File: src/rtl/fairy_sram_arbiter.sv
// fairy_sram_arbiter: shares one single-port synchronous SRAM between fetch and the memory stage.
// Ports: clk, reset_n (async, active-low);
//   fetch side  inst_req_i/inst_addr_i -> inst_gnt_o, inst_rvalid_o, inst_rdata_o, fetch_stall_o; flush_i cancels fetch;
//   data side   data_req_i/data_wen_i/data_addr_i/data_wdata_i -> data_gnt_o, data_rvalid_o, data_rdata_o;
//   SRAM side   ram_en_o/ram_wen_o/ram_addr_o/ram_wdata_o, ram_rdata_i (one-cycle read latency).
module fairy_sram_arbiter #(
    parameter int FAIR_LIMIT = 4
) (
    input  logic        clk,
    input  logic        reset_n,
    input  logic        inst_req_i,
    input  logic [31:0] inst_addr_i,
    output logic        inst_gnt_o,
    output logic        inst_rvalid_o,
    output logic [31:0] inst_rdata_o,
    output logic        fetch_stall_o,
    input  logic        flush_i,
    input  logic        data_req_i,
    input  logic [3:0]  data_wen_i,
    input  logic [31:0] data_addr_i,
    input  logic [31:0] data_wdata_i,
    output logic        data_gnt_o,
    output logic        data_rvalid_o,
    output logic [31:0] data_rdata_o,
    output logic        ram_en_o,
    output logic [3:0]  ram_wen_o,
    output logic [31:0] ram_addr_o,
    output logic [31:0] ram_wdata_o,
    input  logic [31:0] ram_rdata_i
);
    localparam logic [2:0] LIMIT = 3'(FAIR_LIMIT);
    typedef enum logic [1:0] {IDLE, INST_RD, DATA_RD} resp_t;
    resp_t      resp, resp_nxt;
    logic [2:0] run_cnt;
    logic       data_win;
    // Data wins unless fetch has waited through LIMIT data grants; a flush
    // removes fetch from contention so data goes regardless of the count.
    always_comb begin
        data_win      = reset_n & data_req_i & (~inst_req_i | flush_i | (run_cnt < LIMIT));
        data_gnt_o    = data_win;
        inst_gnt_o    = reset_n & inst_req_i & ~flush_i & ~data_win;
        fetch_stall_o = reset_n & inst_req_i & ~inst_gnt_o;
        ram_en_o      = data_win | inst_gnt_o;
        ram_wen_o     = data_win ? data_wen_i : 4'd0;
        ram_addr_o    = data_win ? data_addr_i : inst_gnt_o ? inst_addr_i : 32'd0;
        ram_wdata_o   = data_win ? data_wdata_i : 32'd0;
    end
    always_ff @(posedge clk or negedge reset_n) begin
        if (!reset_n)
            run_cnt <= 3'd0;
        else if (data_win && inst_req_i)
            run_cnt <= (run_cnt == LIMIT) ? run_cnt : run_cnt + 3'd1;
        else if (inst_gnt_o || !inst_req_i)
            run_cnt <= 3'd0;
    end
    always_ff @(posedge clk or negedge reset_n) begin
        if (!reset_n)
            resp <= IDLE;
        else
            resp <= resp_nxt;
    end
    // Writes complete at grant, so only reads leave a response in flight.
    always_comb begin
        resp_nxt = inst_gnt_o ? INST_RD : (data_win && data_wen_i == 4'd0) ? DATA_RD : IDLE;
    end
    always_comb begin
        inst_rvalid_o = (resp == INST_RD) & ~flush_i;
        inst_rdata_o  = inst_rvalid_o ? ram_rdata_i : 32'd0;
        data_rvalid_o = (resp == DATA_RD);
        data_rdata_o  = data_rvalid_o ? ram_rdata_i : 32'd0;
    end
endmodule

File: config.mk
export PLATFORM = asap7
export DESIGN_NAME = fairy_sram_arbiter
export DESIGN_NICKNAME = d
export VERILOG_FILES = /design/src/rtl/fairy_sram_arbiter.sv
export SDC_FILE = /design/constraint.sdc
export NUM_CORES = 1
export LEC_CHECK = 0
export ABC_AREA = 1
export BUFFER_PORTS_ARGS = -buffer_cell BUFx2_ASAP7_75t_R
export CORE_AREA = 0.5 0.5 9 9.2
export CORNER = TC
export CTS_CLUSTER_SIZE = 40
export DETAILED_ROUTE_END_ITERATION = 10
export DIE_AREA = 0 0 9.5 9.7
export GPL_TIMING_DRIVEN = 0
export PLACE_DENSITY = 0.81
export SLEW_MARGIN = 20
export SYNTH_ARGS = -nofsm -noshare
export SYNTH_HDL_FRONTEND = slang
export SYNTH_SLANG_ARGS = --single-unit
File: constraint.sdc
# times in ps, capacitances in fF
create_clock -name clk -period 580 [get_ports clk]
set_input_delay 116 -clock clk [delete_from_list [all_inputs] [get_ports clk]]
set_output_delay 116 -clock clk [all_outputs]
set_load 10 [all_outputs]
File: asap7_excerpts/config.mk
# From asap7/config.mk (excerpt)
# The design's config.mk overrides what is set with ?=.
export DONT_USE_CELLS          = *x1p*_ASAP7* *xp*_ASAP7*
export DONT_USE_CELLS          += SDF* ICG*
export IO_PLACER_H             ?= M4
export IO_PLACER_V             ?= M5
export PLACE_DENSITY ?= 0.60
export MIN_ROUTING_LAYER       ?= M2
export MIN_CLK_ROUTING_LAYER   ?= M4
export MAX_ROUTING_LAYER       ?= M7
File: asap7_excerpts/tech.lef
# From asap7/lef/asap7_tech_1x_201209.lef (excerpt)
LAYER M2
  TYPE ROUTING ;
  DIRECTION HORIZONTAL ;
  WIDTH 0.018 ;
  PITCH 0.045 0.036 ;
END M2
LAYER M3
  TYPE ROUTING ;
  DIRECTION VERTICAL ;
  PITCH 0.036 ;
  WIDTH 0.018 ;
END M3
LAYER M4
  TYPE ROUTING ;
  DIRECTION HORIZONTAL ;
  PITCH 0.048 ;
  WIDTH 0.024 ;
END M4
LAYER M5
  TYPE ROUTING ;
  DIRECTION VERTICAL ;
  PITCH 0.048 ;
  WIDTH 0.024 ;
END M5
LAYER M6
  TYPE ROUTING ;
  DIRECTION HORIZONTAL ;
  PITCH 0.064 ;
  WIDTH 0.032 ;
END M6
LAYER M7
  TYPE ROUTING ;
  DIRECTION VERTICAL ;
  PITCH 0.064 ;
  WIDTH 0.032 ;
  TYPE ROUTING ;
  DIRECTION VERTICAL ;
END M7
# From asap7/lef/asap7sc7p5t_28_R_1x_220121a.lef (excerpt)
SITE asap7sc7p5t
  CLASS CORE ;
  SIZE 0.054 BY 0.270 ;
END asap7sc7p5t
File: asap7_excerpts/setRC.tcl
# From asap7/setRC.tcl (excerpt)
# kohm/um and fF/um, for estimates until the routed wires are extracted.
set_layer_rc -layer M2 -resistance 4.62311E-02 -capacitance 1.84542E-01
set_layer_rc -layer M3 -resistance 3.63251E-02 -capacitance 1.53955E-01
set_layer_rc -layer M4 -resistance 2.03083E-02 -capacitance 1.89434E-01
set_layer_rc -layer M5 -resistance 1.93005E-02 -capacitance 1.71593E-01
set_layer_rc -layer M6 -resistance 1.18619E-02 -capacitance 1.76146E-01
set_layer_rc -layer M7 -resistance 1.25311E-02 -capacitance 1.47030E-01
set_wire_rc -signal -resistance 3.23151E-02 -capacitance 1.73323E-01
set_wire_rc -clock -resistance 5.13971E-02 -capacitance 1.44549E-01
File: asap7_excerpts/cells.lib
/* Excerpt of the cell library that the flow read, with its values unchanged. Cells: for some kinds
   of gate, the type with the most instances after synthesis (run 1). It also covers part of the
   worst setup path after layout (run 1). Some of that path's arcs have their delay table, with only
   the index points near the path's slews and loads. Where several tables fit an arc's edges, the
   slowest sets its delay; tables that set no delay on this path are left out. Further tables are
   examples, with their first few index points only. Units and nominal conditions, the same in each
   file, are given once. Everything else is left out. */
/* asap7/lib/NLDM/asap7sc7p5t_AO_RVT_TT_nldm_211120.lib.gz */
library (asap7sc7p5t_AO_RVT_TT_nldm_211120) {
  delay_model : table_lookup;
  capacitive_load_unit (1,ff);
  leakage_power_unit : "1pW";
  time_unit : "1ps";
  voltage_unit : "1V";
  nom_temperature : 25;
  nom_voltage : 0.7;
  operating_conditions (PVT_0P7V_25C) {
    process : 1;
    temperature : 25;
    voltage : 0.7;
  }
  lu_table_template (delay_template_7x7_x1) {
    variable_1 : input_net_transition;
    variable_2 : total_output_net_capacitance;
  }
  cell (AO21x2_ASAP7_75t_R) {
    area : 0.10206;
    leakage_power () {
      value : 173.034;
    }
    pin (Y) {
      direction : output;
      function : "(A1 * A2) + (B)";
      timing () {
        related_pin : "A1";
        timing_sense : positive_unate;
        timing_type : combinational;
        cell_fall (delay_template_7x7_x1) {
          index_1 ("20, 40");
          index_2 ("1.44, 2.88");
          values ( \
            "28.9825, 32.4551", \
            "35.1656, 38.66" \
          );
        }
      }
    }
    pin (A1) {
      direction : input;
      capacitance : 0.556339;
    }
    pin (A2) {
      direction : input;
      capacitance : 0.5718;
    }
    pin (B) {
      direction : input;
      capacitance : 0.572446;
    }
  }
}
/* asap7/lib/NLDM/asap7sc7p5t_INVBUF_RVT_TT_nldm_220122.lib.gz */
library (asap7sc7p5t_INVBUF_RVT_TT_nldm_211120) {
  lu_table_template (delay_template_7x7_x1) {
    variable_1 : input_net_transition;
    variable_2 : total_output_net_capacitance;
  }
  cell (BUFx2_ASAP7_75t_R) {
    area : 0.0729;
    leakage_power () {
      value : 136.426;
    }
    pin (Y) {
      direction : output;
      function : "A";
      timing () {
        related_pin : "A";
        timing_sense : positive_unate;
        timing_type : combinational;
        cell_rise (delay_template_7x7_x1) {
          index_1 ("5, 10, 20");
          index_2 ("2.88, 5.76, 11.52, 23.04");
          values ( \
            "20.4947, 26.5415, 38.1179, 60.9729", \
            "22.2233, 28.3809, 39.8884, 62.7182", \
            "25.515, 31.5351, 43.0399, 65.9169" \
          );
        }
        cell_fall (delay_template_7x7_x1) {
          index_1 ("5, 10, 20, 40");
          index_2 ("5.76, 11.52, 23.04");
          values ( \
            "26.7805, 36.4587, 55.2937", \
            "28.4881, 38.1668, 57.0363", \
            "32.0155, 41.7962, 60.6564", \
            "38.7057, 48.4234, 67.1997" \
          );
        }
      }
    }
    pin (A) {
      direction : input;
      capacitance : 0.534279;
    }
  }
  cell (INVx1_ASAP7_75t_R) {
    area : 0.04374;
    leakage_power () {
      value : 51.1588;
    }
    pin (Y) {
      direction : output;
      function : "!A";
      timing () {
        related_pin : "A";
        timing_sense : negative_unate;
        timing_type : combinational;
        cell_rise (delay_template_7x7_x1) {
          index_1 ("10, 20, 40");
          index_2 ("0.72, 1.44");
          values ( \
            "8.69936, 11.6159", \
            "11.5932, 15.2686", \
            "15.6899, 20.6986" \
          );
        }
      }
    }
    pin (A) {
      direction : input;
      capacitance : 0.619928;
    }
  }
}
/* asap7/lib/NLDM/asap7sc7p5t_OA_RVT_TT_nldm_211120.lib.gz */
library (asap7sc7p5t_OA_RVT_TT_nldm_211120) {
  lu_table_template (delay_template_7x7_x1) {
    variable_1 : input_net_transition;
    variable_2 : total_output_net_capacitance;
  }
  cell (OAI21x1_ASAP7_75t_R) {
    area : 0.11664;
    pin (Y) {
      direction : output;
      function : "(!A1 * !A2) + (!B)";
      timing () {
        related_pin : "B";
        timing_sense : negative_unate;
        timing_type : combinational;
        when : "(!A1 * A2)";
        cell_fall (delay_template_7x7_x1) {
          index_1 ("5, 10, 20, 40");
          index_2 ("2.88, 5.76");
          values ( \
            "14.5718, 22.8155", \
            "16.1018, 24.424", \
            "19.373, 27.5656", \
            "25.0625, 34.3845" \
          );
        }
      }
    }
    pin (A1) {
      direction : input;
      capacitance : 1.1124;
    }
    pin (A2) {
      direction : input;
      capacitance : 0.952497;
    }
    pin (B) {
      direction : input;
      capacitance : 1.25069;
    }
  }
}
/* asap7/lib/NLDM/asap7sc7p5t_SIMPLE_RVT_TT_nldm_211120.lib.gz */
library (asap7sc7p5t_SIMPLE_RVT_TT_nldm_211120) {
  lu_table_template (delay_template_7x7_x1) {
    variable_1 : input_net_transition;
    variable_2 : total_output_net_capacitance;
  }
  power_lut_template (power_template_7x7_x1) {
    variable_1 : input_transition_time;
    variable_2 : total_output_net_capacitance;
  }
  cell (AND2x2_ASAP7_75t_R) {
    area : 0.08748;
    leakage_power () {
      value : 149.786;
    }
    pin (Y) {
      direction : output;
      function : "(A * B)";
      internal_power () {
        related_pin : "B";
        rise_power (power_template_7x7_x1) {
          index_1 ("5, 10");
          index_2 ("1.44, 2.88");
          values ( \
            "0.175097, 0.183024", \
            "0.171715, 0.179555" \
          );
        }
      }
    }
    pin (A) {
      direction : input;
      capacitance : 0.483326;
    }
    pin (B) {
      direction : input;
      capacitance : 0.526322;
    }
  }
  cell (NAND2x1_ASAP7_75t_R) {
    area : 0.08748;
    leakage_power () {
      value : 91.2355;
    }
    pin (Y) {
      direction : output;
      function : "(!A) + (!B)";
      timing () {
        related_pin : "B";
        timing_sense : negative_unate;
        timing_type : combinational;
        cell_rise (delay_template_7x7_x1) {
          index_1 ("20, 40");
          index_2 ("0.72, 1.44");
          values ( \
            "13.3084, 16.7799", \
            "17.7759, 22.5123" \
          );
        }
      }
    }
    pin (A) {
      direction : input;
      capacitance : 0.990183;
    }
    pin (B) {
      direction : input;
      capacitance : 0.990331;
    }
  }
}
Use of the excerpt's cells after synthesis (run 1)

Cells by type:

| cell type        | count | total area (sq um) |
|---|---|---|
| AND2x2           | 102   | 8.923 |
| AO21x2           | 32    | 3.266 |
| BUFx2            | 13    | 0.948 |
| INVx1            | 8     | 0.350 |
| NAND2x1          | 7     | 0.612 |
| OAI21x1          | 5     | 0.583 |
| other types (16) | 63    | 7.698 |
| total            | 230   | 22.380 |

Worst setup path after layout (run 1), arc by arc

Extracted parasitics: loads include the wires, and delays are computed at the effective capacitance, not at the whole load.

Path kind: input to output
Arrival at the input port: 116.0 ps

Arcs:

| cell type | timing arc | edge in and out | input wire delay (ps) | input transition (ps) | fanout | output load (fF) | arc delay (ps) | arrival at the output (ps) |
|---|---|---|---|---|---|---|---|---|
| BUFx2     | A->Y       | rise->rise      | 0.0                   | 0.1                   | 9      | 8.96             | 30.6           | 146.6 |
| NAND2x2   | A->Y       | rise->fall      | 0.9                   | 45.3                  | 4      | 4.03             | 18.8           | 166.3 |
| INVx1     | A->Y       | fall->rise      | 0.3                   | 21.2                  | 1      | 1.34             | 15.0           | 181.6 |
| OAI21x1   | B->Y       | rise->fall      | 0.1                   | 17.3                  | 3      | 3.07             | 19.0           | 200.7 |
| NAND2x1   | B->Y       | fall->rise      | 0.2                   | 26.8                  | 1      | 1.24             | 17.6           | 218.5 |
| INVx2     | A->Y       | rise->fall      | 0.1                   | 19.1                  | 6      | 3.96             | 14.3           | 232.9 |
| BUFx2     | A->Y       | fall->fall      | 0.4                   | 18.0                  | 10     | 6.84             | 32.3           | 265.6 |
| AO21x2    | A1->Y      | fall->fall      | 1.6                   | 29.8                  | 1      | 0.88             | 30.6           | 297.8 |
| BUFx2     | A->Y       | fall->fall      | 0.1                   | 9.6                   | 1      | 10.19            | 35.2           | 333.2 |

Arrival time: 334.1 ps
Data required time: 464.0 ps
Setup slack: 129.9 ps

==> metrics.txt, run 1 <==
status=complete, no violations; worst rel slew slack=0.724; post_cts resized=0; Clock Skews=1.43 ps; leakage power=51.0 nW; Ant. Diodes=0; DR iter-0 viols=61; starting density of the core=0.307; Logic pwr share=0.796; vias after detailed routing=3210; cell count after synthesis=230; area delta synth->final=99.7%; Min-Delay Path Class=reg2reg; slowest CP cell=BUFx2; most used cell, CP=BUFx2; cell area after synthesis=22.4 um^2; Via density=5.57; First-pass DRT Iterations=2; antenna-violating nets left=0; crit path cell chain=BUFx2 > NAND2x2 > INVx1 > OAI21x1 > NAND2x1 > INVx2 > BUFx2 > AO21x2 > BUFx2; Wirelength per Cell=1.54 um; worst vdd ir=0.000492 V; Max stage delay on crit path=35 ps; Root Buffer Master=BUFx2; post-CTS setup buffers=0; Slew @ Worst Pin=88.2 ps; IO Port Bufs=274; final net count=650; Synthesis Warnings=1; Boundary Pins=275; Sw Share=0.541; Max Buffers Root-to-Sink=2; hold buffer count at cts=0; Buffers & Inverters on Critical Path=5; clk sinks=5; Final Cycle Share=0.776; post-synthesis sequential area ratio=0.0847; Yosys cell types=22; TritonCTS clock tree=done; fin crit period=450 ps; Max Clock Freq=2.22 GHz; sequential share of power=0.098; WP data required=464 ps; worst-path maximum fanout=10; total gr overflow=0; dpl hpwl=816 um; crit path kind=in2out; design area=44.7 um^2; critical path capture point type=output pin; nature of the critical path startpoint=input pin; largest net degree at the start of global routing=12; core area=72.8 um^2; Placement Cell Area=44.4 um^2; die area=92.2 um^2; Synth area leaders=AND2x2, AO21x2, AND3x1; PD cells=2370 nW/um^2; Post-Route WL=888 um; largest delay contributor family on the critical path=buffers and inverters; final setup vio count=0; Die Width=9.50 um; clock latency on the worst-skew pair=36 ps; RePlAce Congestion=0.601; Clk pwr share=0.106; drc violations=0; post-route setup TNS=0 ps; unrepaired setup endpoints after global routing=false; first-pass GRT wire length=1380 um; vias in the first global route=3391; Synth area leader=AND2x2; cts bufs inserted=3; Final Max Slew Viols=0; die height=9.70 um; Tot Pwr=0.000106 W; # rows=32; flops & latches, synth=5; Cell Int Power=0.0000484 W; setup ws final=130 ps; layout cell share with drive strength beyond 1=0.855; NetSw=0.0000572 W; final hold viol count=0; number of H-tree levels=1; All-Layer GR Usage=0.114; Setup WS pre-CTS=131 ps; FILL cells=452; MaxCap Viol Count=0; critical path arrival=334 ps; Avg Cell Area, Syn=0.0973 um^2; Clock Pin Slew Worst Setup and Hold Paths=12 ps; post-synth top area share=0.399
==> stage by stage <==
step / hold WS [ps] / utilization / cells
2_1_floorplan: 59.6 / - / 234
3_3_place_gp: 62.0 / 0.610 / 572
3_5_place_dp: 63.1 / 0.610 / 572
4_1_cts: 62.7 / 0.614 / 576
5_1_grt: 65.6 / 0.614 / 576
6_report: 62.4 / 0.614 / 576
==> path summary, 6_finish.rpt <==
check                                       start                endpoint  slack, ps  cells past startpoint
max in group asynchronous                 reset_n       resp[0]$_DFF_PN0_        488                      1
setup / recovery                          reset_n          ram_addr_o[17]        130                      9
hold reg to reg            run_cnt[1]$_DFFE_PN0P_  run_cnt[1]$_DFFE_PN0P_         62                      1
min in group asynchronous                 reset_n  run_cnt[1]$_DFFE_PN0P_         79                      1
setup reg to reg           run_cnt[2]$_DFFE_PN0P_  run_cnt[2]$_DFFE_PN0P_        335                      6
hold / removal             run_cnt[1]$_DFFE_PN0P_  run_cnt[1]$_DFFE_PN0P_         62                      1
==> flip-flops by register name, summed over array words and instances (netlist names) <==
| signal | cells |
|---|---|
| run_cnt | 3 |
| resp | 2 |
==> power by group through the flow <==
stage                     Clock (W)  Sequential [W]  Combinational, W
after floorplan                   0       0.0000104         0.0000560
final                     0.0000112       0.0000104         0.0000841
after CTS                 0.0000114       0.0000104         0.0000844
after global routing      0.0000122       0.0000105         0.0000867
after detailed placement          0       0.0000105         0.0000843
after global placement            0       0.0000105         0.0000837
==> routing by layer <==
layer  track usage  wire length [um]  share of wire
M5          0.0638                84          0.095
M3           0.215               354           0.40
M7               0                 0              0
M6               0                 0              0
M4          0.0813               186           0.21
M2           0.203               262           0.30
==> logic make-up after synthesis <==
kind of cell,after synthesis,synth area share
AO/OA/AOI/OAI,41,0.195
XOR/XNOR,1,0.00717
flip-flops,5,0.0847
buffers and inverters,29,0.0977
other,1,0.00195
AND/OR/NAND/NOR,153,0.613
==> cells in the final DEF (no fill, tap or decap), drive strengths merged <==
master,n
BUF,297
AND2,102
AND3,34
AO21,32
INV,10
NAND2,9
OAI21,5
DFFASRHQN,5
TIEHI,5
NOR2,4
AOI21,3
NAND3,2
OR4,1
OR2,1
AOI211,1
XOR2,1
==> synthesized netlist by cell type <==
cell         count
NOR2x2           1
DFFASRHQNx1      5
BUFx2           13
AO21x2          32
NAND2x1          7
AND2x2         102
BUFx6f           4
AOI211x1         1
TIEHIx1          1
OR2x2            1
BUFx3            2
AOI21x1          3
OAI21x1          5
NOR2x1           3
OR4x1            1
XOR2x2           1
INVx1            8
NAND2x2          2
INVx3            1
AND3x1          34
INVx2            1
NAND3x1          2
==> final cells by class <==
type / instances / area [um^2] / share of cell area
clock buffer: 4 / 0.292 / 0.00653
timing repair buffer: 274 / 20.0 / 0.447
inverter: 10 / 0.481 / 0.0108
sequential: 5 / 1.90 / 0.0424
tie: 5 / 0.219 / 0.00489
multi-input combinational: 195 / 18.3 / 0.408
buffer: 19 / 1.71 / 0.0382
tap: 64 / 1.87 / 0.0418
Power figures use the tool's default switching activity.
==> run 2: changes to the inputs <==
--- a/config.mk
+++ b/config.mk
@@ -5,15 +5,15 @@
 export SDC_FILE = /design/constraint.sdc
 export NUM_CORES = 1
 export LEC_CHECK = 0
-export ABC_AREA = 1
+export ABC_AREA = 0
 export BUFFER_PORTS_ARGS = -buffer_cell BUFx2_ASAP7_75t_R
-export CORE_AREA = 0.5 0.5 9 9.2
+export CORE_MARGIN = 0.5
+export CORE_UTILIZATION = 26
 export CORNER = TC
 export CTS_CLUSTER_SIZE = 40
 export DETAILED_ROUTE_END_ITERATION = 10
-export DIE_AREA = 0 0 9.5 9.7
 export GPL_TIMING_DRIVEN = 0
-export PLACE_DENSITY = 0.81
+export PLACE_DENSITY = 0.76
 export SLEW_MARGIN = 20
 export SYNTH_ARGS = -nofsm -noshare
 export SYNTH_HDL_FRONTEND = slang
==> constraint.sdc (replaced) <==
# times in ps, capacitances in fF
create_clock -name clk -period 390 [get_ports clk]
set_input_delay 78 -clock clk [delete_from_list [all_inputs] [get_ports clk]]
set_output_delay 78 -clock clk [all_outputs]
set_load 10 [all_outputs]
==> metrics.txt, run 2 <==
post-synthesis sequential area ratio=0.0977 (was 0.0847); critical path capture point type=output pin (unchanged); reg-to-reg endpoint=run_cnt[1]$_DFFE_PN0P_ (was run_cnt[2]$_DFFE_PN0P_); hold buffer count at cts=0 (unchanged); core area=71.9 um^2 (was 72.8 um^2); layout cell share with drive strength beyond 1=0.800 (was 0.855); total gr overflow=0 (unchanged); worst-case reg-to-reg path depth=5 (was 6); post_cts resized=0 (unchanged); number of H-tree levels=1 (unchanged); Boundary Pins=275 (unchanged); flops & latches, synth=5 (unchanged); Yosys cell types=22 (unchanged); Clock Pin Slew Worst Setup and Hold Paths=12 ps (about the same); Die Width=9.64 um (was 9.50 um); nature of the critical path startpoint=input pin (unchanged); most frequent cell after synthesis=AND2x2 (unchanged); Clock Skews=1.40 ps (was 1.43 ps); First-pass DRT Iterations=2 (unchanged); TritonCTS clock tree=done (unchanged); Max Buffers Root-to-Sink=2 (unchanged); final hold viol count=0 (unchanged); Ant. Diodes=0 (unchanged); DR WL M3=348 um (was 354 um); IO Port Bufs=274 (unchanged); vias after detailed routing=3101 (was 3210); post-route setup TNS=0 ps (unchanged); leakage power=46.0 nW (was 51.0 nW); crit path kind=in2out (unchanged); area delta synth->final=115% (was 99.7%); Top reg by flops=run_cnt (unchanged); R2R Path Start=run_cnt[2]$_DFFE_PN0P_ (unchanged); cell count after synthesis=193 (was 230); PD cells=3210 nW/um^2 (was 2370 nW/um^2); die height=9.64 um (was 9.70 um); drc violations=0 (unchanged); starting density of the core=0.270 (was 0.307); clock latency on the worst-skew pair=35 ps (was 36 ps); vias in the first global route=3161 (was 3391); Avg Cell Area, Syn=0.101 um^2 (was 0.0973 um^2); Synth area leader=AND2x2 (unchanged); Reg2Reg Setup Slack=170 ps (was 335 ps); Slew @ Worst Pin=62.1 ps (was 88.2 ps); first-pass GRT wire length=1270 um (was 1380 um); max reg flops=3 (unchanged); Min-Delay Path Class=in2async (was reg2reg); post-CTS setup buffers=0 (unchanged); most common cell after layout, fill and taps aside=BUFx2 (unchanged); FILL cells=430 (was 452); most frequent cells in the layout=BUFx2, AND2x2, AND3x1 (unchanged); unrepaired setup endpoints after global routing=false (unchanged); largest net degree at the start of global routing=11 (was 12); fin crit period=357 ps; M4 WL=167 um (was 186 um); cts bufs inserted=3 (unchanged); Via density=5.77 (was 5.57); Max Clock Freq=2.80 GHz; top layer in use=M5 (unchanged); Post-Route WL=845 um (was 888 um); Post-synth top flop=DFFASRHQNx1 (unchanged); antenna-violating nets left=0 (unchanged); post-synth top area share=0.325 (was 0.399); final setup vio count=0 (unchanged); final net count=613 (was 650); Regs by FF count=run_cnt: 3 flops, resp: 2 flops (unchanged); dpl hpwl=756 um (was 816 um); # rows=31 (was 32); MaxCap Viol Count=0 (unchanged); status=complete, no violations (unchanged); DR iter-0 viols=96 (was 61); die area=92.9 um^2 (was 92.2 um^2); async set-reset flop share out of synthesis=1.00 (unchanged); Setup WS pre-CTS=32.8 ps (was 131 ps); clk sinks=5 (unchanged); worst rel slew slack=0.806 (was 0.724); Synthesis Warnings=1 (unchanged); Synth area leaders=AND2x2, AO32x1, AND3x1 (was AND2x2, AO21x2, AND3x1); worst-path maximum fanout=10 (unchanged); critical path arrival=279 ps (was 334 ps); worst vdd ir=0.000858 V (was 0.000492 V); Commonest cells post-synth=AND2x2, AND3x1, AO32x1 (was AND2x2, AND3x1, AO21x2); wl on M2=246 um (was 262 um); Final Max Slew Viols=0 (unchanged); setup ws final=32.6 ps (was 130 ps); Wirelength per Cell=1.57 um (was 1.54 um); All-Layer GR Usage=0.104 (was 0.114); Root Buffer Master=BUFx2 (unchanged); WP data required=312 ps (was 464 ps); RePlAce Congestion=0.620 (was 0.601); Final Cycle Share=0.916; cell area after synthesis=19.4 um^2 (was 22.4 um^2)
[run 2: per-stage QoR]
stage	hold WS, ps	util	total power, W	instances	area [um^2]
floorplan	56.8	-	0.0000773	197	19.6
global placement	78.4	0.576	0.000117	533	41.4
detailed placement	78.9	0.576	0.000118	533	41.4
CTS	40.2	0.580	0.000134	537	41.7
global route	38.9	0.580	0.000138	537	41.7
finish	41.1	0.580	0.000134	537	41.7
[run 2: worst max path at each step]
stage | start | end | slack (ps)
after global routing | reset_n | ram_addr_o[29] | 24
after global placement | reset_n | ram_addr_o[29] | 34
final | reset_n | ram_addr_o[29] | 33
after detailed placement | reset_n | ram_addr_o[29] | 33
after CTS | reset_n | ram_addr_o[29] | 32
after floorplan | reset_n | ram_addr_o[29] | 81
[run 2: where the power goes]
group / total, W / switching (W) / internal [W]
registers: 0.00000977 / 0.000000419 / 0.00000935
logic: 0.000108 / 0.0000665 / 0.0000413
clock network: 0.0000161 / 0.00000590 / 0.0000102
total: 0.000134 / 0.0000728 / 0.0000609
[run 2: cell type report]
type                            count  area (um^2)  share of cell area
Tie cell                            5        0.219             0.00525
Multi-Input combinational cell    153         14.8               0.355
Buffer                             25         2.27              0.0546
Timing Repair Buffer              274         20.0               0.480
Clock buffer                        4        0.292             0.00700
Tap cell                           62         1.81              0.0434
Inverter                            9        0.394             0.00945
Sequential cell                     5         1.90              0.0455
[run 2: kinds of logic (layout without fill, tap and decap cells)]
logic type	Yosys count	in the layout	synth area share
xor+xnor	1	1	0.00826
compound gates	37	37	0.227
other cells	1	5	0.00225
flops	5	5	0.0977
simple gates	115	115	0.527
buf+inv	34	312	0.137
[run 2: routing by layer]
| metal | vias to the layer above | GRT usage |
|---|---|---|
| M6 | 0 | 0 |
| M1 | 1250 | - |
| M2 | 1386 | 0.204 |
| M4 | 137 | 0.0641 |
| M7 | - | 0 |
| M3 | 328 | 0.195 |
| M5 | 0 | 0.0496 |
[run 2: critical path, stage by stage]
cell and delay [ps]:
BUFx2 28, AND2x2 28, OA31x2 28, BUFx6f 24
BUFx6f 23, AO32x1 30, BUFx2 36
==> run 3: changes to the inputs <==
--- a/config.mk
+++ b/config.mk
@@ -13,7 +13,7 @@
 export CTS_CLUSTER_SIZE = 40
 export DETAILED_ROUTE_END_ITERATION = 10
 export GPL_TIMING_DRIVEN = 0
-export PLACE_DENSITY = 0.76
+export PLACE_DENSITY = 0.78
 export SLEW_MARGIN = 20
 export SYNTH_ARGS = -nofsm -noshare
 export SYNTH_HDL_FRONTEND = slang
==> metrics.txt, run 3 (synthesis results as in run 2) <==
Max Clock Freq=2.79 GHz (was 2.80 GHz); status=complete, no violations (unchanged); largest net degree at the start of global routing=11 (unchanged); Final Max Slew Viols=0 (unchanged); Cell Int Power=0.0000609 W (about the same); Post-Route WL=818 um (was 845 um); Logic pwr share=0.801 (was 0.806); layout cell share with drive strength beyond 1=0.800 (unchanged); crit path cell chain=BUFx2 > AND2x2 > OA31x2 > BUFx6f > BUFx6f > AO32x1 > BUFx2 (unchanged); Root Buffer Master=BUFx2 (unchanged); critical path arrival=281 ps (was 279 ps); drc violations=0 (unchanged); CP Depth=7 (unchanged); TritonCTS clock tree=done (unchanged); final hold viol count=0 (unchanged); slowest CP cell=BUFx2 (unchanged); Clock Pin Slew Worst Setup and Hold Paths=13 ps (was 12 ps); post-CTS setup buffers=0 (unchanged); Max stage delay on crit path=36 ps (about the same); RePlAce Congestion=0.587 (was 0.620); Wirelength per Cell=1.52 um (was 1.57 um); fin crit period=359 ps (was 357 ps); # rows=31 (unchanged); most frequent cells in the layout=BUFx2, AND2x2, AND3x1 (unchanged); Clock Skews=1.77 ps (was 1.40 ps); top layer in use=M5 (unchanged); Clk pwr share=0.127 (was 0.121); DR WL M3=328 um (was 348 um); final core occ=0.580 (unchanged); worst rel slew slack=0.804 (was 0.806); dpl hpwl=730 um (was 756 um); leakage power=46.0 nW (unchanged); number of H-tree levels=1 (unchanged); Top reg by flops=run_cnt (unchanged); clock latency on the worst-skew pair=36 ps (was 35 ps); Final Cycle Share=0.919 (was 0.916); cts bufs inserted=3 (unchanged); NetSw=0.0000736 W (was 0.0000728 W); antenna-violating nets left=0 (unchanged); worst-path maximum fanout=10 (unchanged); DR iter-0 viols=105 (was 96); nature of the critical path startpoint=input pin (unchanged); All-Layer GR Usage=0.0980 (was 0.104); Sw Share=0.547 (was 0.544); Slew @ Worst Pin=62.6 ps (was 62.1 ps); total gr overflow=0 (unchanged); sequential share of power=0.072 (was 0.073); unrepaired setup endpoints after global routing=false (unchanged); hold buffer count at cts=0 (unchanged); Boundary Pins=275 (unchanged); Placement Cell Area=41.4 um^2 (unchanged); die area=92.9 um^2 (unchanged); wl on M2=241 um (was 246 um); worst vdd ir=0.000734 V (was 0.000858 V); area delta synth->final=115% (unchanged); clk sinks=5 (unchanged); MaxCap Viol Count=0 (unchanged); Max Buffers Root-to-Sink=2 (unchanged); Hold WS=38.9 ps (was 41.1 ps); worst-case reg-to-reg path depth=5 (unchanged); First-pass DRT Iterations=3 (was 2); max reg flops=3 (unchanged); Die Width=9.64 um (unchanged); WP data required=312 ps (about the same); final net count=613 (unchanged); post_cts resized=0 (unchanged); starting density of the core=0.270 (unchanged); crit path kind=in2out (unchanged); Via density=5.81 (was 5.77); PD cells=3230 nW/um^2 (was 3210 nW/um^2); critical path capture point type=output pin (unchanged); Buffers & Inverters on Critical Path=4 (unchanged); IO Port Bufs=274 (unchanged); post-route setup TNS=0 ps (unchanged); Min-Delay Path Class=in2async (unchanged); final setup vio count=0 (unchanged); Regs by FF count=run_cnt: 3 flops, resp: 2 flops (unchanged); core area=71.9 um^2 (unchanged); design area=41.7 um^2 (unchanged); vias after detailed routing=3121 (was 3101); FILL cells=428 (was 430); most common cell after layout, fill and taps aside=BUFx2 (unchanged); die height=9.64 um (unchanged); Ant. Diodes=0 (unchanged); largest delay contributor family on the critical path=buffers and inverters (unchanged); M4 WL=167 um (unchanged); first-pass GRT wire length=1220 um (was 1270 um); vias in the first global route=3084 (was 3161)
run 3: power groups by stage:
stage,sequential [W],combinational [W],clock (W)
6_report,0.00000975,0.000108,0.0000171
5_1_grt,0.00000978,0.000111,0.0000178
4_1_cts,0.00000975,0.000108,0.0000173
3_5_place_dp,0.00000994,0.000108,0
3_3_place_gp,0.00000993,0.000107,0
2_1_floorplan,0.00000989,0.0000674,0
run 3: per-layer routing:
layer / vias up / global-route usage
M4: 126 / 0.0545
M3: 362 / 0.180
M2: 1383 / 0.200
M5: 0 / 0.0477
M6: 0 / 0
M1: 1250 / -
M7: - / 0
run 3: layout make-up:
cell class,count,area [um^2],share of cell area
Timing Repair Buffer,274,20.0,0.480
Clock buffer,4,0.292,0.00700
Tie cell,5,0.219,0.00525
Tap cell,62,1.81,0.0434
Buffer,25,2.27,0.0546
Inverter,9,0.394,0.00945
Multi-Input combinational cell,153,14.8,0.355
Sequential cell,5,1.90,0.0455
run 3: path summary, 6_finish.rpt:
kind | end | startpoint | slack, ps
worst min register to register | run_cnt[1]$_DFFE_PN0P_ | run_cnt[1]$_DFFE_PN0P_ | 86
worst max-delay path | ram_addr_o[15] | reset_n | 31
worst max register to register | run_cnt[1]$_DFFE_PN0P_ | run_cnt[2]$_DFFE_PN0P_ | 167
min in group clk | run_cnt[0]$_DFFE_PN0P_ | inst_req_i | 69
max in group asynchronous | resp[1]$_DFF_PN0_ | reset_n | 339
worst min-delay path | run_cnt[1]$_DFFE_PN0P_ | reset_n | 39
run 3: stage by stage:
step                 power, W  setup WS (ps)  instances
floorplan           0.0000773           81.2        197
global placement     0.000117           34.3        533
detailed placement   0.000118           33.9        533
CTS                  0.000135           32.9        537
global route         0.000138           25.8        537
finish               0.000135           31.5        537
